The PDK used here is ASAP7 with modified .lib files: the timing, capacitance and power values were changed, while the .lef, .gds and wire RC files are unchanged. All results below are for the modified .lib, and differ from what the original PDK gives.

`config.mk`:
```
export PLATFORM = asap7
export DESIGN_NAME = serial_word_rx
export DESIGN_NICKNAME = d
export VERILOG_FILES = /design/src/rtl/serial_word_rx.sv
export SDC_FILE = /design/constraint.sdc
export NUM_CORES = 1
export LEC_CHECK = 0
export ABC_AREA = 1
export BC_NLDM_LIB_FILES = /design/modified/asap7sc7p5t_AO_RVT_FF_nldm_211120.lib /design/modified/asap7sc7p5t_INVBUF_RVT_FF_nldm_220122.lib /design/modified/asap7sc7p5t_OA_RVT_FF_nldm_211120.lib /design/modified/asap7sc7p5t_SIMPLE_RVT_FF_nldm_211120.lib /design/modified/asap7sc7p5t_SEQ_RVT_FF_nldm_220123.lib
export BUFFER_PORTS_ARGS = -buffer_cell BUFx2_ASAP7_75t_R
export CORE_MARGIN = 0.5
export CORE_UTILIZATION = 30
export CORNER = BC
export CTS_CLUSTER_SIZE = 20
export DETAILED_ROUTE_END_ITERATION = 10
export HOLD_SLACK_MARGIN = 8.0
export PLACE_DENSITY_LB_ADDON = 0.08
export SLEW_MARGIN = 0
export SYNTH_ARGS = -nofsm -noshare
export SYNTH_HDL_FRONTEND = slang
export SYNTH_SLANG_ARGS = --single-unit
```
`constraint.sdc`:
```
# times in ps, capacitances in fF
create_clock -name CLK -period 320 [get_ports CLK]
set_input_delay 48 -clock CLK [delete_from_list [all_inputs] [get_ports CLK]]
set_output_delay 48 -clock CLK [all_outputs]
set_load 2 [all_outputs]
```
`src/rtl/serial_word_rx.sv`:
```
// Framed serial-to-parallel receiver: start bit, WIDTH data bits, stop bit, one bit per SER_EN strobe.
// Optional even-parity bit between data and stop when RX_PARITY_EN is defined.
module serial_word_rx #(
  parameter int unsigned WIDTH     = 4,
  parameter bit          MSB_FIRST = 1'b1
) (
  input  logic             CLK,
  input  logic             CLR,
  input  logic             SER_EN,
  input  logic             SER,
  output logic [WIDTH-1:0] Q,
  output logic             VALID,
  output logic             BUSY,
`ifdef RX_PARITY_EN
  output logic             PAR_ERR,
`endif
  output logic             FRAME_ERR
);

  localparam int unsigned CW = $clog2(WIDTH + 1);

`ifdef RX_PARITY_EN
  typedef enum logic [1:0] {S_IDLE = 2'd0, S_DATA = 2'd1, S_STOP = 2'd2, S_PARITY = 2'd3} state_e;
`else
  typedef enum logic [1:0] {S_IDLE = 2'd0, S_DATA = 2'd1, S_STOP = 2'd2} state_e;
`endif

  state_e           state_q, state_d;
  logic [CW-1:0]    cnt_q, cnt_d;
  logic [WIDTH-1:0] sbuf_q, sbuf_d;
  logic [WIDTH-1:0] q_q, q_d;
  logic             valid_q, valid_d;
  logic             busy_q, busy_d;
  logic             ferr_q, ferr_d;
  logic             par_bad_q, par_bad_d;
  logic [WIDTH-1:0] shifted_c;

  // Placement of the incoming bit decides which end of Q the first data bit lands on
  assign shifted_c = MSB_FIRST ? {sbuf_q[WIDTH-2:0], SER} : {SER, sbuf_q[WIDTH-1:1]};

  always_ff @(posedge CLK) begin
    if (CLR) begin
      state_q   <= S_IDLE;
      cnt_q     <= '0;
      sbuf_q    <= '0;
      q_q       <= '0;
      valid_q   <= 1'b0;
      busy_q    <= 1'b0;
      ferr_q    <= 1'b0;
      par_bad_q <= 1'b0;
    end else begin
      state_q   <= state_d;
      cnt_q     <= cnt_d;
      sbuf_q    <= sbuf_d;
      q_q       <= q_d;
      valid_q   <= valid_d;
      busy_q    <= busy_d;
      ferr_q    <= ferr_d;
      par_bad_q <= par_bad_d;
    end
  end

`ifdef RX_PARITY_EN
  logic perr_q, perr_d;

  always_ff @(posedge CLK) begin
    if (CLR) perr_q <= 1'b0;
    else     perr_q <= perr_d;
  end

  assign PAR_ERR = perr_q;
`endif

  always_comb begin
    state_d   = state_q;
    cnt_d     = cnt_q;
    sbuf_d    = sbuf_q;
    q_d       = q_q;
    valid_d   = 1'b0;
    busy_d    = busy_q;
    ferr_d    = 1'b0;
    par_bad_d = par_bad_q;
`ifdef RX_PARITY_EN
    perr_d    = 1'b0;
`endif
    if (SER_EN) begin
      case (state_q)
        S_IDLE: begin
          if (!SER) begin
            state_d   = S_DATA;
            cnt_d     = '0;
            busy_d    = 1'b1;
            par_bad_d = 1'b0;
          end
        end
        S_DATA: begin
          sbuf_d = shifted_c;
          cnt_d  = cnt_q + CW'(1);
          if (cnt_q == CW'(WIDTH - 1)) begin
`ifdef RX_PARITY_EN
            state_d = S_PARITY;
`else
            state_d = S_STOP;
`endif
          end
        end
`ifdef RX_PARITY_EN
        S_PARITY: begin
          par_bad_d = (^sbuf_q) ^ SER;
          state_d   = S_STOP;
        end
`endif
        S_STOP: begin
          state_d = S_IDLE;
          busy_d  = 1'b0;
          if (!SER) begin
            ferr_d = 1'b1;
          end else if (!par_bad_q) begin
            q_d     = sbuf_q;
            valid_d = 1'b1;
          end
`ifdef RX_PARITY_EN
          perr_d = par_bad_q;
`endif
        end
        default: begin
          state_d = S_IDLE;
          busy_d  = 1'b0;
        end
      endcase
    end
  end

  assign Q         = q_q;
  assign VALID     = valid_q;
  assign BUSY      = busy_q;
  assign FRAME_ERR = ferr_q;

endmodule

```
`asap7_excerpts/config.mk`:
```
# Some lines of asap7/config.mk
# A value set with ?= is a default, which the design's own settings replace.
export DONT_USE_CELLS          = *x1p*_ASAP7* *xp*_ASAP7*
export DONT_USE_CELLS          += SDF* ICG*
export PLACE_DENSITY ?= 0.60
export MIN_ROUTING_LAYER       ?= M2
export MIN_CLK_ROUTING_LAYER   ?= M4
export MAX_ROUTING_LAYER       ?= M7
```
`asap7_excerpts/tech.lef`:
```
# Some lines of asap7/lef/asap7_tech_1x_201209.lef
LAYER M1
  TYPE ROUTING ;
  DIRECTION VERTICAL ;
  PITCH 0.036 ;
  WIDTH 0.018 ;
END M1
LAYER M2
  TYPE ROUTING ;
  DIRECTION HORIZONTAL ;
  WIDTH 0.018 ;
  PITCH 0.045 0.036 ;
END M2
LAYER M3
  TYPE ROUTING ;
  DIRECTION VERTICAL ;
  PITCH 0.036 ;
  WIDTH 0.018 ;
END M3
LAYER M4
  TYPE ROUTING ;
  DIRECTION HORIZONTAL ;
  PITCH 0.048 ;
  WIDTH 0.024 ;
END M4
LAYER M5
  TYPE ROUTING ;
  DIRECTION VERTICAL ;
  PITCH 0.048 ;
  WIDTH 0.024 ;
END M5
LAYER M6
  TYPE ROUTING ;
  DIRECTION HORIZONTAL ;
  PITCH 0.064 ;
  WIDTH 0.032 ;
END M6
LAYER M7
  TYPE ROUTING ;
  DIRECTION VERTICAL ;
  PITCH 0.064 ;
  WIDTH 0.032 ;
  TYPE ROUTING ;
  DIRECTION VERTICAL ;
END M7
# Some lines of asap7/lef/asap7sc7p5t_28_R_1x_220121a.lef
SITE asap7sc7p5t
  CLASS CORE ;
  SIZE 0.054 BY 0.270 ;
END asap7sc7p5t
```
`asap7_excerpts/setRC.tcl`:
```
# Some lines of asap7/setRC.tcl
# kohm/um and fF/um, for estimates until the routed wires are extracted.
set_layer_rc -layer M2 -resistance 4.62311E-02 -capacitance 1.84542E-01
set_layer_rc -layer M3 -resistance 3.63251E-02 -capacitance 1.53955E-01
set_layer_rc -layer M4 -resistance 2.03083E-02 -capacitance 1.89434E-01
set_layer_rc -layer M5 -resistance 1.93005E-02 -capacitance 1.71593E-01
set_layer_rc -layer M6 -resistance 1.18619E-02 -capacitance 1.76146E-01
set_layer_rc -layer M7 -resistance 1.25311E-02 -capacitance 1.47030E-01
set_wire_rc -signal -resistance 3.23151E-02 -capacitance 1.73323E-01
set_wire_rc -clock -resistance 5.13971E-02 -capacitance 1.44549E-01
```
`asap7_excerpts/modified/cells.lib`:
```
/* modified .lib: these are not the original PDK's values */
/* Excerpt of the modified library that the flow read. It holds, for a selection of cell families,
   the type with the most instances after synthesis (run 1). Some cells of the worst setup path
   after layout (run 1) are included. Delay tables are given for some arcs of that path, cut to the
   rows and columns near its slews and loads. Of an arc's conditions, only those that set its delay
   on the path are kept. The other tables are samples, cut to their first index points. Units and
   nominal conditions, the same in each file, are given once. Everything else is left out. */
/* /design/modified/asap7sc7p5t_AO_RVT_FF_nldm_211120.lib (modified) */
library (asap7sc7p5t_AO_RVT_FF_nldm_211120) {
  delay_model : table_lookup;
  capacitive_load_unit (1,ff);
  leakage_power_unit : "1pW";
  time_unit : "1ps";
  voltage_unit : "1V";
  nom_voltage : 0.77;
  lu_table_template (delay_template_7x7_x1) {
    variable_1 : input_net_transition;
    variable_2 : total_output_net_capacitance;
  }
  power_lut_template (power_template_7x7_x1) {
    variable_1 : input_transition_time;
    variable_2 : total_output_net_capacitance;
  }
  cell (AOI21x1_ASAP7_75t_R) {
    area : 0.11664;
    leakage_power () {
      value : 77.5609;
    }
    pin (Y) {
      direction : output;
      function : "(!A1 * !B) + (!A2 * !B)";
      timing () {
        related_pin : "B";
        timing_sense : negative_unate;
        timing_type : combinational;
        when : "(A1 * !A2)";
        cell_fall (delay_template_7x7_x1) {
          index_1 ("20, 40");
          index_2 ("0.72, 1.44");
          values ( \
            "11.2025, 14.1021", \
            "14.2039, 18.0258" \
          );
        }
      }
      internal_power () {
        related_pin : "B";
        when : "(!A1 * !A2)";
        rise_power (power_template_7x7_x1) {
          index_1 ("5, 10, 20");
          index_2 ("0.36, 0.72");
          values ( \
            "0.302064, 0.306511", \
            "0.296981, 0.299448", \
            "0.300928, 0.301811" \
          );
        }
      }
    }
    pin (A1) {
      direction : input;
      capacitance : 1.54974;
    }
    pin (A2) {
      direction : input;
      capacitance : 1.36221;
    }
    pin (B) {
      direction : input;
      capacitance : 1.55202;
    }
  }
}
/* /design/modified/asap7sc7p5t_INVBUF_RVT_FF_nldm_220122.lib (modified) */
library (asap7sc7p5t_INVBUF_RVT_FF_nldm_211120) {
  lu_table_template (delay_template_7x7_x1) {
    variable_1 : input_net_transition;
    variable_2 : total_output_net_capacitance;
  }
  cell (BUFx6f_ASAP7_75t_R) {
    area : 0.1458;
    leakage_power () {
      value : 229.618;
    }
    pin (Y) {
      direction : output;
      function : "A";
      timing () {
        related_pin : "A";
        timing_sense : positive_unate;
        timing_type : combinational;
        cell_rise (delay_template_7x7_x1) {
          index_1 ("5, 10");
          index_2 ("2.88, 5.76, 11.52");
          values ( \
            "14.7571, 16.9994, 20.8769", \
            "16.8369, 19.0678, 22.9116" \
          );
        }
      }
    }
    pin (A) {
      direction : input;
      capacitance : 1.78643;
    }
  }
  cell (INVx1_ASAP7_75t_R) {
    area : 0.04374;
    leakage_power () {
      value : 24.136;
    }
    pin (Y) {
      direction : output;
      function : "!A";
      timing () {
        related_pin : "A";
        timing_sense : negative_unate;
        timing_type : combinational;
        cell_rise (delay_template_7x7_x1) {
          index_1 ("5, 10, 20");
          index_2 ("0.72, 1.44");
          values ( \
            "8.44282, 11.6531", \
            "10.8454, 14.3868", \
            "14.2456, 18.9495" \
          );
        }
      }
    }
    pin (A) {
      direction : input;
      capacitance : 0.861482;
    }
  }
}
/* /design/modified/asap7sc7p5t_OA_RVT_FF_nldm_211120.lib (modified) */
library (asap7sc7p5t_OA_RVT_FF_nldm_211120) {
  lu_table_template (delay_template_7x7_x1) {
    variable_1 : input_net_transition;
    variable_2 : total_output_net_capacitance;
  }
  power_lut_template (power_template_7x7_x1) {
    variable_1 : input_transition_time;
    variable_2 : total_output_net_capacitance;
  }
  cell (OAI21x1_ASAP7_75t_R) {
    area : 0.11664;
    leakage_power () {
      value : 120.878;
    }
    pin (Y) {
      direction : output;
      function : "(!A1 * !A2) + (!B)";
      timing () {
        related_pin : "A2";
        timing_sense : negative_unate;
        timing_type : combinational;
        cell_rise (delay_template_7x7_x1) {
          index_1 ("80, 160");
          index_2 ("0.72, 1.44, 2.88");
          values ( \
            "22.0511, 26.2632, 33.6024", \
            "29.8931, 35.1956, 44.2742" \
          );
        }
      }
      internal_power () {
        related_pin : "B";
        when : "(!A1 * A2)";
        rise_power (power_template_7x7_x1) {
          index_1 ("5, 10");
          index_2 ("0.72, 1.44");
          values ( \
            "0.578347, 0.58953", \
            "0.564949, 0.571697" \
          );
        }
      }
    }
    pin (A1) {
      direction : input;
      capacitance : 1.66054;
    }
    pin (A2) {
      direction : input;
      capacitance : 1.44575;
    }
    pin (B) {
      direction : input;
      capacitance : 1.84771;
    }
  }
}
/* /design/modified/asap7sc7p5t_SIMPLE_RVT_FF_nldm_211120.lib (modified) */
library (asap7sc7p5t_SIMPLE_RVT_FF_nldm_250407) {
  lu_table_template (delay_template_7x7) {
    variable_1 : input_net_transition;
    variable_2 : total_output_net_capacitance;
  }
  cell (AND2x2_ASAP7_75t_R) {
    area : 0.08748;
    cell_leakage_power : 122.462;
    leakage_power () {
      value : 122.462;
    }
    pin (Y) {
      direction : output;
      function : "(A * B)";
      timing () {
        related_pin : "A";
        timing_sense : positive_unate;
        timing_type : combinational;
        cell_rise (delay_template_7x7) {
          index_1 ("5, 10, 20");
          index_2 ("1.44, 2.88, 5.76");
          values ( \
            "20.0839, 23.5229, 29.4551", \
            "21.4245, 24.8602, 30.7846", \
            "23.8169, 27.2708, 33.2128" \
          );
        }
      }
    }
    pin (A) {
      direction : input;
      capacitance : 0.678632;
    }
    pin (B) {
      direction : input;
      capacitance : 0.692413;
    }
  }
  cell (NAND2x2_ASAP7_75t_R) {
    area : 0.1458;
    pin (Y) {
      direction : output;
      function : "(!A) + (!B)";
      timing () {
        related_pin : "A";
        timing_sense : negative_unate;
        timing_type : combinational;
        cell_rise (delay_template_7x7) {
          index_1 ("20, 40, 80");
          index_2 ("5.76, 11.52");
          values ( \
            "29.8394, 42.1589", \
            "39.5342, 53.292", \
            "53.4221, 71.4486" \
          );
        }
      }
    }
    pin (A) {
      direction : input;
      capacitance : 2.5399;
    }
    pin (B) {
      direction : input;
      capacitance : 2.68833;
    }
  }
  cell (NAND3x1_ASAP7_75t_R) {
    area : 0.16038;
    cell_leakage_power : 123.354;
    leakage_power () {
      value : 123.354;
    }
    pin (Y) {
      direction : output;
      function : "(!A) + (!B) + (!C)";
    }
    pin (A) {
      direction : input;
      capacitance : 1.71902;
    }
    pin (B) {
      direction : input;
      capacitance : 1.67217;
    }
    pin (C) {
      direction : input;
      capacitance : 1.61343;
    }
  }
  cell (NOR2x1_ASAP7_75t_R) {
    area : 0.08748;
    cell_leakage_power : 38.992;
    leakage_power () {
      value : 38.992;
    }
    pin (Y) {
      direction : output;
      function : "(!A * !B)";
    }
    pin (A) {
      direction : input;
      capacitance : 1.32912;
    }
    pin (B) {
      direction : input;
      capacitance : 1.34711;
    }
  }
  cell (NOR2x2_ASAP7_75t_R) {
    area : 0.1458;
    pin (Y) {
      direction : output;
      function : "(!A * !B)";
      timing () {
        related_pin : "B";
        timing_sense : negative_unate;
        timing_type : combinational;
        cell_fall (delay_template_7x7) {
          index_1 ("40, 80");
          index_2 ("11.52, 23.04");
          values ( \
            "41.6492, 61.7933", \
            "54.1691, 79.2799" \
          );
        }
      }
    }
    pin (A) {
      direction : input;
      capacitance : 2.57214;
    }
    pin (B) {
      direction : input;
      capacitance : 2.71643;
    }
  }
}
/* /design/modified/asap7sc7p5t_SEQ_RVT_FF_nldm_220123.lib (modified) */
library (asap7sc7p5t_SEQ_RVT_FF_nldm_220123) {
  lu_table_template (delay_template_7x7) {
    variable_1 : input_net_transition;
    variable_2 : total_output_net_capacitance;
  }
  power_lut_template (passive_power_template_7x1) {
    variable_1 : input_transition_time;
  }
  cell (DFFHQNx1_ASAP7_75t_R) {
    area : 0.2916;
    leakage_power () {
      value : 176.317;
    }
    pin (QN) {
      direction : output;
      function : "IQN";
      timing () {
        related_pin : "CLK";
        timing_sense : non_unate;
        timing_type : rising_edge;
        cell_fall (delay_template_7x7) {
          index_1 ("20, 40");
          index_2 ("5.76, 11.52");
          values ( \
            "68.8802, 87.5196", \
            "73.819, 92.4453" \
          );
        }
      }
    }
    pin (CLK) {
      direction : input;
      capacitance : 0.709934;
      internal_power () {
        when : "(!D * !QN)";
        fall_power (passive_power_template_7x1) {
          index_1 ("5, 10, 20");
          values ( \
            "0.576651, 0.571996, 0.567854" \
          );
        }
      }
    }
    pin (D) {
      direction : input;
      capacitance : 0.845036;
    }
    ff (IQN,IQNN) {
      clocked_on : "CLK";
      next_state : "!D";
    }
  }
}
```
# results with the modified .lib
# Use of the excerpt's cells after synthesis (run 1)
# synth_cell_usage
cell_type	n	total_area_um2
INVx1	17	0.744
DFFHQNx1	16	4.666
AOI21x1	13	1.516
OAI21x1	10	1.166
NOR2x1	8	0.700
NAND3x1	4	0.642
AND2x2	4	0.350
BUFx6f	2	0.292
NOR2x2	2	0.292
NAND2x2	1	0.146
other types (9)	16	1.473
all cells	93	11.985

# Worst setup path after layout (run 1), arc by arc
# Extracted parasitics: loads include the wires, and delays are computed at the effective capacitance, not at the whole load.
# layout_launch
path_type	register -> register
launch_clock_arrival_ps	47.3
# layout_arcs
cell_type	arc	edges	wire_delay_in_ps	in_slew_ps	load_cap_fF	cell_delay_ps
DFFHQNx1	CLK->QN	rise->fall	0.0	34.0	9.53	84.0
NAND2x2	A->Y	fall->rise	1.0	74.4	5.88	51.7
NOR2x2	B->Y	rise->fall	0.4	58.8	17.07	57.3
OAI21x1	A2->Y	fall->rise	2.5	97.5	1.69	29.5
AOI21x1	B->Y	rise->fall	0.2	35.8	0.90	14.4
# layout_path_end
arrival_ps	288.4
required_time_ps	364.1
path_slack_ps	75.7

# results with the modified .lib
==> summary.md, run 1 <==
| Metric | Value |
|---|---|
| Status | `complete, no violations` |
| Synthesis Warnings | `1` |
| Crit path required time | `364 ps` |
| ANT nets after route | `0` |
| Vias per inst | `4.770` |
| Clock sink total | `16` |
| Drt pass-1 iters | `2` |
| Gr ovfl total | `0` |
| Largest net degree at the start of global routing | `12` |
| Final Max Slew Viols | `0` |
| Setup TNS | `0 ps` |
| CP Cell Sequence | `NAND2x2 -> NOR2x2 -> OAI21x1 -> AOI21x1` |
| Average size of a mapped cell | `0.1289 sq um` |
| Mapped Nets | `97` |
| Hold_buf cts | `0` |
| Post-layout instance count excluding filler cells | `148` |
| CP max stage delay | `84 ps` |
| TritonCTS clock tree | `done` |
| Initial core utilization | `0.3081` |
| Final Cycle Share | `0.7634` |
| Finish-stage setup viols | `0` |
| Clock skew | `2.960 ps` |
| Fin crit period | `244.3 ps` |
| Worst r2r dst | `sbuf_q[2]` |
| Skew-Pair Late Insertion Delay | `47 ps` |
| Slowest CP cell | `DFFHQNx1` |
| Area contributors post-synth | `DFFHQNx1 (39%), AOI21x1 (13%), OAI21x1 (9.7%)` |
| FF/Latch Area | `4.666 sq um` |
| Crit path DAT | `288 ps` |
| Crit path launch type | `flip-flop` |
| Deepest clock path buffer count | `2` |
| Sw frac | `0.3737` |
| Std-Cell Rows | `23` |
| Crit-path max FO | `11` |
| Post-Syn Instances | `93` |
| Slew @ Worst Pin | `97.49 ps` |
| Part of the power in registers | `0.502` |
| Most numerous cell in the Yosys netlist | `INVx1` |
| Syn-to-layout area delta | `14.96%` |
| DR DRC count | `0` |
| GRT Util Overall | `0.04823` |
| Crit end category | `flip-flop` |
| Reg2reg path depth | `4` |
| Final hold viol count | `0` |
| Setup Buffers After CTS | `0` |
| Min-Delay Endpoint | `cnt_q[2]` |
| Hold Path Stages | `2` |
| Ys flop type | `DFFHQNx1` |
| Comb power frac | `0.156` |
| Fill count | `208` |
| Top post-synthesis cells by count | `INVx1 (17), DFFHQNx1 (16), AOI21x1 (13), OAI21x1 (10), NOR2x1 (8)` |
| Library cells used by synthesis | `19` |
| Final Util | `0.3542` |
| Diode count | `0` |
| Die span in x | `7.320 um` |
| IO Pins | `11` |
| Placer Congestion | `0.4713` |
| Initial drt markers | `12` |
| Maximum vdd drop | `1.953 mV` |
| Reg clk slew, reported paths | `34 ps` |
| Clk pwr share | `0.343` |
| Max-cap violations | `0` |
| I/O Buffers | `10` |
| Cell taking the most area after synthesis | `DFFHQNx1` |
| Dpl ws | `74.00 ps` |
| Setup ws final | `75.73 ps` |
| Die Y | `7.320 um` |
| Hold WC Path Type | `input port to flip-flop` |
| Async SR Flop Fraction | `0` |
| Crit path buf inv count | `0` |
| Synth top area share | `0.3893` |
| First-pass GRT wire length | `300 um` |
| CTS resizes | `0` |
| Area of the multi-input gates | `5.949 sq um` |
| Register area share after synthesis | `0.3893` |
| Internal | `79.84 uW` |
| Top delay family on crit path | `simple AND/OR/NAND/NOR gates` |
| Layout Nets | `108` |
| Placed Instances | `145` |
| Min-delay src | `CLR` |
| Pwr dens | `9254 nW/um^2` |
| Setup CP Type | `flip-flop to flip-flop` |
| Via count | `706` |
| Register-to-Register Setup Slack | `76 ps` |
| P_leak | `0.008089 uW` |
| R2r startpoint | `state_q[1]` |
| Wire length per cell | `1.149 um` |
| Final wirelength | `170 um` |
| RSZ-0062 raised after global routing | `no` |
| Mapped Area | `11.99 sq um` |
| Overall Power | `127.5 uW` |
| Sw Pwr | `47.65 uW` |
| Root Driver | `BUFx2` |
| TritonCTS Buffers | `3` |
| H-tree levels | `1` |
| Number of global-route vias before repair | `695` |
| Die area | `53.58 sq um` |
| DP Wirelength | `131 um` |
| Max-slew headroom | `0.6954` |
| Core area | `38.90 sq um` |
| Fraction of layout cells with a size suffix above 1 | `0.2157` |
| #FFs+latches synth | `16` |
| Max Freq | `4.094 GHz` |
-- worst max-delay path by stage --
stage                    start         to  slack [ps]  depth (start not counted)
floorplan           state_q[1]   cnt_q[0]          95                          5
global placement    state_q[1]  sbuf_q[1]          77                          4
detailed placement  state_q[1]  sbuf_q[2]          74                          4
CTS                 state_q[1]  sbuf_q[2]          75                          4
global route        state_q[1]  sbuf_q[2]          67                          4
finish              state_q[1]  sbuf_q[2]          76                          4
-- per-stage QoR --
step	hold WS, ps	cell area (sq um)
finish	29.03	13.78
global route	29.47	13.78
CTS	28.97	13.78
detailed placement	51.10	13.56
global placement	50.77	13.56
floorplan	49.82	11.98
-- layout by cell type, fill, tap and decap left out --
| cell type | netlist | final |
|---|---|---|
| NAND2x1 | 3 | 3 |
| AND3x1 | 2 | 2 |
| AND4x1 | 1 | 1 |
| INVx3 | 1 | 1 |
| NOR2x1 | 8 | 8 |
| OAI21x1 | 10 | 10 |
| BUFx2 | 0 | 13 |
| AND2x2 | 4 | 4 |
| INVx1 | 17 | 17 |
| NAND2x2 | 1 | 1 |
| AOI21x1 | 13 | 13 |
| DFFHQNx1 | 16 | 16 |
| NOR2x2 | 2 | 2 |
| AO21x1 | 5 | 5 |
| NAND3x1 | 4 | 4 |
| INVx2 | 1 | 1 |
| NOR3x1 | 1 | 1 |
-- per-layer routing --
metal	vias to the layer above	wire length, um	share of wire	GRT usage
M1	311	-	-	-
M2	363	82	0.48	0.1101
M3	21	71	0.42	0.08693
M4	11	9	0.053	0.01547
M5	0	7	0.041	0.02591
M6	0	0	0	0
M7	-	0	0	0
-- layout make-up --
| class | instances | share of cell area |
|---|---|---|
| Inverter | 19 | 0.06349 |
| Clock buffer | 3 | 0.01587 |
| Sequential cell | 16 | 0.3386 |
| Tap cell | 46 | 0.09735 |
| Timing Repair Buffer | 10 | 0.05291 |
| Multi-Input combinational cell | 54 | 0.4317 |
-- cells by family (layout without fill, tap and decap cells) --
family,count (synthesis),count (layout),synth area share
DFF,16,16,0.3893
and+or+nand+nor,26,26,0.2360
AOI/OAI and AO/OA,28,28,0.2603
buffers and inverters,23,32,0.1144
-- flip-flops by register name, indices dropped and copies added, names as in the netlist --
| register | count |
|---|---|
| sbuf_q | 4 |
| state_q | 2 |
| FRAME_ERR | 1 |
| cnt_q | 3 |
| BUSY | 1 |
| VALID | 1 |
| Q | 4 |
-- power by group through the flow --
| stage | Combinational, uW | Clock [uW] | Sequential, uW |
|---|---|---|---|
| 4_1_cts | 20.1 | 44.6 | 64.0 |
| 5_1_grt | 20.9 | 46.5 | 64.1 |
| 2_1_floorplan | 20.3 | 0 | 65.0 |
| 3_3_place_gp | 20.0 | 0 | 66.3 |
| 3_5_place_dp | 20.1 | 0 | 66.3 |
| 6_report | 19.8 | 43.7 | 64.0 |
No activity file was read; power rests on OpenSTA's default activity.
==> inputs of run 2 (changes only) <==
==> constraint.sdc (replaced) <==
# times in ps, capacitances in fF
create_clock -name CLK -period 220 [get_ports CLK]
set_input_delay 33 -clock CLK [delete_from_list [all_inputs] [get_ports CLK]]
set_output_delay 33 -clock CLK [all_outputs]
set_load 2 [all_outputs]
# results with the modified .lib
==> run 2 against run 1 <==
Compared with the run above: die area is the same; combinational power grew 55%; routed wire length grew 8.2%; clock skew grew 0.76 ps; critical endpoint is now Q[0]; largest cell class unchanged.
==> summary.md, run 2 (synthesized netlist as in run 1, its figures left out) <==
| Metric | Value |
|---|---|
| Status | `complete, no violations` |
| Largest net degree at the start of global routing | `12 (unchanged)` |
| Crit-path max FO | `9 (-2)` |
| Min-delay src | `CLR` |
| Crit path launch type | `flip-flop` |
| Die span in x | `7.320 um (unchanged)` |
| Wire length per cell | `1.211 um (+5.4%)` |
| Hold Slack | `22.34 ps (-6.690 ps)` |
| DP Wirelength | `145.6 um (+11%)` |
| GRT Util Overall | `0.05230 (+0.004060)` |
| Setup TNS | `0 ps (unchanged)` |
| Setup Buffers After CTS | `0 (unchanged)` |
| IO Pins | `11 (unchanged)` |
| Number of global-route vias before repair | `780 (+12%)` |
| Crit end category | `flip-flop` |
| Reg clk slew, reported paths | `37 ps (+3 ps)` |
| Crit path required time | `255 ps (-109 ps)` |
| Core area | `38.90 sq um (unchanged)` |
| Final Util | `0.3647 (+0.01049)` |
| Vias per inst | `4.809 (+0.82%)` |
| Skew-Pair Late Insertion Delay | `50 ps (+2 ps)` |
| Most frequent cells in the layout | `INVx1 (17), DFFHQNx1 (14), AOI21x1 (13), BUFx2 (13), OAI21x1 (10)` |
| Max Used Layer | `M5` |
| Clock sink total | `16 (unchanged)` |
| DR WL M4 | `10 um (+11%)` |
| Final wirelength | `184 um (+8.2%)` |
| Syn-to-layout area delta | `18.37%` |
| Placed instance area | `13.84 sq um (+2.0%)` |
| Placer Congestion | `0.4716 (about the same)` |
| Placed Instances | `148 (+2.1%)` |
| Wire length on M3 | `86 um (+21%)` |
| Diode count | `0 (unchanged)` |
| Via count | `731 (+3.5%)` |
| DR DRC count | `0 (unchanged)` |
| Fin crit period | `209.3 ps (-34.93 ps)` |
| Std-Cell Rows | `23 (unchanged)` |
| Commonest non-fill, non-tap cell in the layout | `INVx1` |
| H-tree levels | `1 (unchanged)` |
| I/O Buffers | `10 (unchanged)` |
| Crit path DAT | `245 ps (-44 ps)` |
| TritonCTS Buffers | `3 (unchanged)` |
| Max-cap violations | `0 (unchanged)` |
| Die area | `53.58 sq um (unchanged)` |
| Reg2reg path depth | `4 (unchanged)` |
| Hold Path Stages | `3 (+1)` |
| Maximum vdd drop | `4.015 mV (+110%)` |
| Register-to-Register Setup Slack | `11 ps (-65 ps)` |
| ANT nets after route | `0 (unchanged)` |
| Fraction of layout cells with a size suffix above 1 | `0.2642 (+0.04846)` |
| Post-layout instance count excluding filler cells | `152 (+2.7%)` |
| First-pass GRT wire length | `325 um (+8.3%)` |
| Max Freq | `4.777 GHz (+17%)` |
| Max-slew headroom | `0.7233 (+0.02790)` |
| P_leak | `0.008547 uW (+5.7%)` |
| Hold WC Path Type | `input port to flip-flop` |
| Post-route cell area | `14.19 sq um (+3.0%)` |
| Finish-stage setup viols | `0 (unchanged)` |
| TritonCTS clock tree | `done` |
| Initial drt markers | `13 (+1)` |
| Final Max Slew Viols | `0 (unchanged)` |
| WL M2 | `81 um (-1.2%)` |
| Die Y | `7.320 um (unchanged)` |
| Final Cycle Share | `0.9515 (+0.1882)` |
| Clock skew | `3.716 ps (+0.7561 ps)` |
| Final hold viol count | `0 (unchanged)` |
| Setup CP Type | `flip-flop to flip-flop` |
| Slew @ Worst Pin | `88.56 ps (-8.929 ps)` |
| R2r startpoint | `state_q[0]` |
| Layout Nets | `111 (+2.8%)` |
| Worst Setup SP | `state_q[0]` |
| Pwr dens | `14220 nW/um^2 (+54%)` |
| Drt pass-1 iters | `4 (+2)` |
| Initial core utilization | `0.3081 (unchanged)` |
| Deepest clock path buffer count | `2 (unchanged)` |
| Gr ovfl total | `0 (unchanged)` |
| RSZ-0062 raised after global routing | `no` |
| Root Driver | `BUFx2` |
## run 2: final cells by class
| class | instances | area (sq um) |
|---|---|---|
| inverter | 19 | 0.8748 |
| tap | 46 | 1.341 |
| clock buffer | 4 | 0.3353 |
| fill | 214 | 24.71 |
| sequential | 16 | 4.695 |
| multi-input combinational | 54 | 5.949 |
| timing repair buffer | 13 | 0.9914 |
## run 2: power by group
part / internal (uW) / switching (uW) / leakage [uW] / total (uW)
Clock: 29.5 / 49.0 / 0.000191 / 78.5
Combinational: 9.22 / 21.4 / 0.00518 / 30.6
Sequential: 89.3 / 3.30 / 0.00318 / 92.6
Total: 128 / 73.7 / 0.00855 / 202
## run 2: worst paths after layout
path	end
worst max-delay path	Q[0]
worst min-delay path	state_q[0]
worst max register to register	Q[0]
worst min register to register	sbuf_q[3]
## run 2: critical path, stage by stage, from the launching register on
cell      delay, ps
DFFHQNx2         77
INVx3            26
NOR2x2           37
AO21x1           38
AOI21x1          14
## run 2: per-stage QoR
step                total power [uW]  worst slack [ps]
CTS                            204.4            0.9895
floorplan                      124.2             10.85
detailed placement             127.0             4.732
global route                   209.4             3.688
global placement               126.8             7.868
finish                         201.7             10.66
## run 2: per-layer routing
layer	track usage	vias up
M1	-	318
M2	0.1153	384
M3	0.09772	21
M6	0	0
M7	0	-
M5	0.02850	0
M4	0.01629	8
## run 2: what timing repair did
item / in CTS / in global routing
setup endpoints to repair: 0 / 4
hold buffers: 0 / 0
resized for setup: 0 / 1
==> inputs of run 3 (changes only) <==
--- a/config.mk
+++ b/config.mk
@@ -13,6 +13,7 @@
 export CORNER = BC
 export CTS_CLUSTER_SIZE = 20
 export DETAILED_ROUTE_END_ITERATION = 10
+export GPL_TIMING_DRIVEN = 0
 export HOLD_SLACK_MARGIN = 8.0
 export PLACE_DENSITY_LB_ADDON = 0.08
 export SLEW_MARGIN = 0
# results with the modified .lib
==> run 3 against run 2 <==
Compared with the run above: die area unchanged; flip-flop and latch count unchanged; first-iteration DRC count increased by 130%; clock power decreased by 2.9%; utilization increased by 0.97 points; combinational power increased by 8.2%; sequential share of layout area decreased by 0.96 points; non-clock buffer count increased by 2; cell count increased by 1.3%; largest cell class unchanged; design area increased by 2.7%; register-to-register slack about the same.
==> summary.md, run 3 (synthesized netlist as in run 1, its figures left out) <==
| Metric | Value |
|---|---|
| Status | `complete, no violations` |
| Placer Congestion | `0.4711 (-0.11%)` |
| Via count | `727 (-0.55%)` |
| H-tree levels | `1 (unchanged)` |
| Die area | `53.58 sq um (unchanged)` |
| Crit-path max FO | `9 (unchanged)` |
| Root Driver | `BUFx2` |
| Drt pass-1 iters | `2 (-2)` |
| Crit end category | `flip-flop` |
| Most frequent cells in the layout | `INVx1 (17), DFFHQNx1 (15), AOI21x1 (13)` |
| Initial core utilization | `0.3081 (unchanged)` |
| Min-delay src | `SER_EN` |
| GRT Util Overall | `0.04689 (-0.005409)` |
| ANT nets after route | `0 (unchanged)` |
| Crit path buf inv count | `2 (+1)` |
| Diode count | `0 (unchanged)` |
| Crit path DAT | `243 ps (-2 ps)` |
| Clock skew | `3.296 ps (-0.4197 ps)` |
| I/O Buffers | `8 (-2)` |
| Final Max Slew Viols | `0 (unchanged)` |
| Wire length per cell | `1.104 um (-8.8%)` |
| Internal | `129.2 uW (+0.88%)` |
| Die span in x | `7.320 um (unchanged)` |
| Crit path required time | `254 ps (-2 ps)` |
| TritonCTS Buffers | `3 (unchanged)` |
| Setup CP Type | `flip-flop to flip-flop` |
| Final wirelength | `170 um (-7.6%)` |
| Die Y | `7.320 um (unchanged)` |
| Max Freq | `4.781 GHz (about the same)` |
| Pwr dens | `13780 nW/um^2 (-3.1%)` |
| Setup TNS | `0 ps (unchanged)` |
| Reg2reg path depth | `5 (+1)` |
| Gr ovfl total | `0 (unchanged)` |
| First-pass GRT wire length | `292 um (-10%)` |
| Worst r2r dst | `Q[2]` |
| Maximum vdd drop | `3.020 mV (-25%)` |
| Register-to-Register Setup Slack | `11 ps (about the same)` |
| Slowest CP cell | `DFFHQNx1` |
| Clock sink total | `16 (unchanged)` |
| Skew-Pair Late Insertion Delay | `48 ps (-2 ps)` |
| Fill count | `186 (-13%)` |
| Post-route cell area | `14.57 sq um (+2.7%)` |
| DP Wirelength | `133.2 um (-8.5%)` |
| Placed instance area | `13.92 sq um (+0.63%)` |
| Final hold viol count | `0 (unchanged)` |
| Largest net degree at the start of global routing | `11 (-1)` |
| Deepest clock path buffer count | `2 (unchanged)` |
| Reg clk slew, reported paths | `35 ps (-2 ps)` |
| Final Cycle Share | `0.9507 (about the same)` |
| Hold WC Path Type | `input port to flip-flop` |
| IO Pins | `11 (unchanged)` |
| Slew @ Worst Pin | `86.08 ps (-2.476 ps)` |
| DR DRC count | `0 (unchanged)` |
| Std-Cell Rows | `23 (unchanged)` |
| Number of global-route vias before repair | `700 (-10%)` |
| CP max stage delay | `54 ps (-23 ps)` |
| Layout Nets | `113 (+1.8%)` |
| Vias per inst | `4.721 (-1.8%)` |
| Clk pwr share | `0.380 (-0.009)` |
| P_leak | `0.009039 uW (+5.8%)` |
| Crit path launch type | `flip-flop` |
| Overall Power | `200.7 uW (-0.53%)` |
| Top delay family on crit path | `flip-flops` |
| Initial drt markers | `30 (+17)` |
| Part of the power in registers | `0.455 (-0.004)` |
| Max-cap violations | `0 (unchanged)` |
| Max-slew headroom | `0.7310 (+0.007736)` |
| R2r startpoint | `state_q[0]` |
| Sw Pwr | `71.49 uW (-3.0%)` |
| Hold Path Stages | `3 (unchanged)` |
| Finish-stage setup viols | `0 (unchanged)` |
| Fraction of layout cells with a size suffix above 1 | `0.2685 (+0.004368)` |
| TritonCTS clock tree | `done` |
| Syn-to-layout area delta | `21.53%` |
| RSZ-0062 raised after global routing | `no` |
| Comb power frac | `0.165 (+0.013)` |
| Fin crit period | `209.1 ps (-0.1939 ps)` |
| Core area | `38.90 sq um (unchanged)` |
| Commonest non-fill, non-tap cell in the layout | `INVx1` |
| Min-Delay Endpoint | `BUSY` |
| CP Cell Sequence | `BUFx4f -> INVx3 -> NOR2x2 -> AO21x1 -> AOI21x1` |
| WP depth | `5 (+1)` |
| Sw frac | `0.3563 (-0.008993)` |
[run 3: cell types whose count changed in the layout (fill, tap and decap cells not counted), sizes merged]
cell  previous run  this run
BUF             17        19
[run 3: final cells by class]
type                            count  area (sq um)  area share
Buffer                              4        0.4957     0.03403
Clock buffer                        4        0.3353     0.02302
Inverter                           19        0.8748     0.06006
Multi-Input combinational cell     54         5.949      0.4084
Sequential cell                    16         4.680      0.3213
Tap cell                           46         1.341     0.09209
Timing Repair Buffer               11        0.8894     0.06106
[run 3: worst max-delay path by stage]
stage / endpoint / slack [ps] / from
floorplan: cnt_q[0] / 11 / state_q[1]
global placement: sbuf_q[0] / 2 / state_q[1]
detailed placement: sbuf_q[1] / 1 / state_q[1]
CTS: sbuf_q[0] / 1 / state_q[1]
global route: Q[3] / 3 / state_q[0]
finish: Q[2] / 11 / state_q[0]
[run 3: repair_timing]
action | 4_1_cts | 5_1_grt
setup endpoints to repair | 0 | 5
setup buffers | 0 | 2
resized for setup | 0 | 0
hold buffers | 1 | 0
hold endpoints to repair | 6 | 0
[run 3: power by group through the flow]
stage | combinational (uW) | sequential (uW) | clock (uW)
final | 33.1 | 91.4 | 76.2
after global routing | 34.7 | 91.6 | 81.6
after CTS | 33.6 | 91.4 | 79.0
after floorplan | 29.6 | 94.6 | 0
after global placement | 33.1 | 94.7 | 0
after detailed placement | 33.1 | 94.7 | 0
[run 3: tightest hold or removal path: stages]
cell,delay [ps]
BUFx6f,15
NAND2x1,11
AND3x1,18
[run 3: through the flow]
step           cells  worst slack, ps  hold slack (ps)  utilization
2_1_floorplan     93            10.85            49.82            -
5_1_grt          154            3.017            10.73       0.3744
4_1_cts          152            1.332            10.83       0.3684
6_report         154            10.85            12.38       0.3744
3_3_place_gp     147            1.973            50.35       0.3579
3_5_place_dp     147            1.018            50.83       0.3579
[run 3: metal layers]
metal | GRT usage | vias up | wire length (um)
M7 | 0 | - | 0
M1 | - | 322 | -
M4 | 0.01629 | 9 | 9
M3 | 0.07805 | 24 | 72
M2 | 0.1156 | 372 | 82
M5 | 0.02245 | 0 | 5
M6 | 0 | 0 | 0
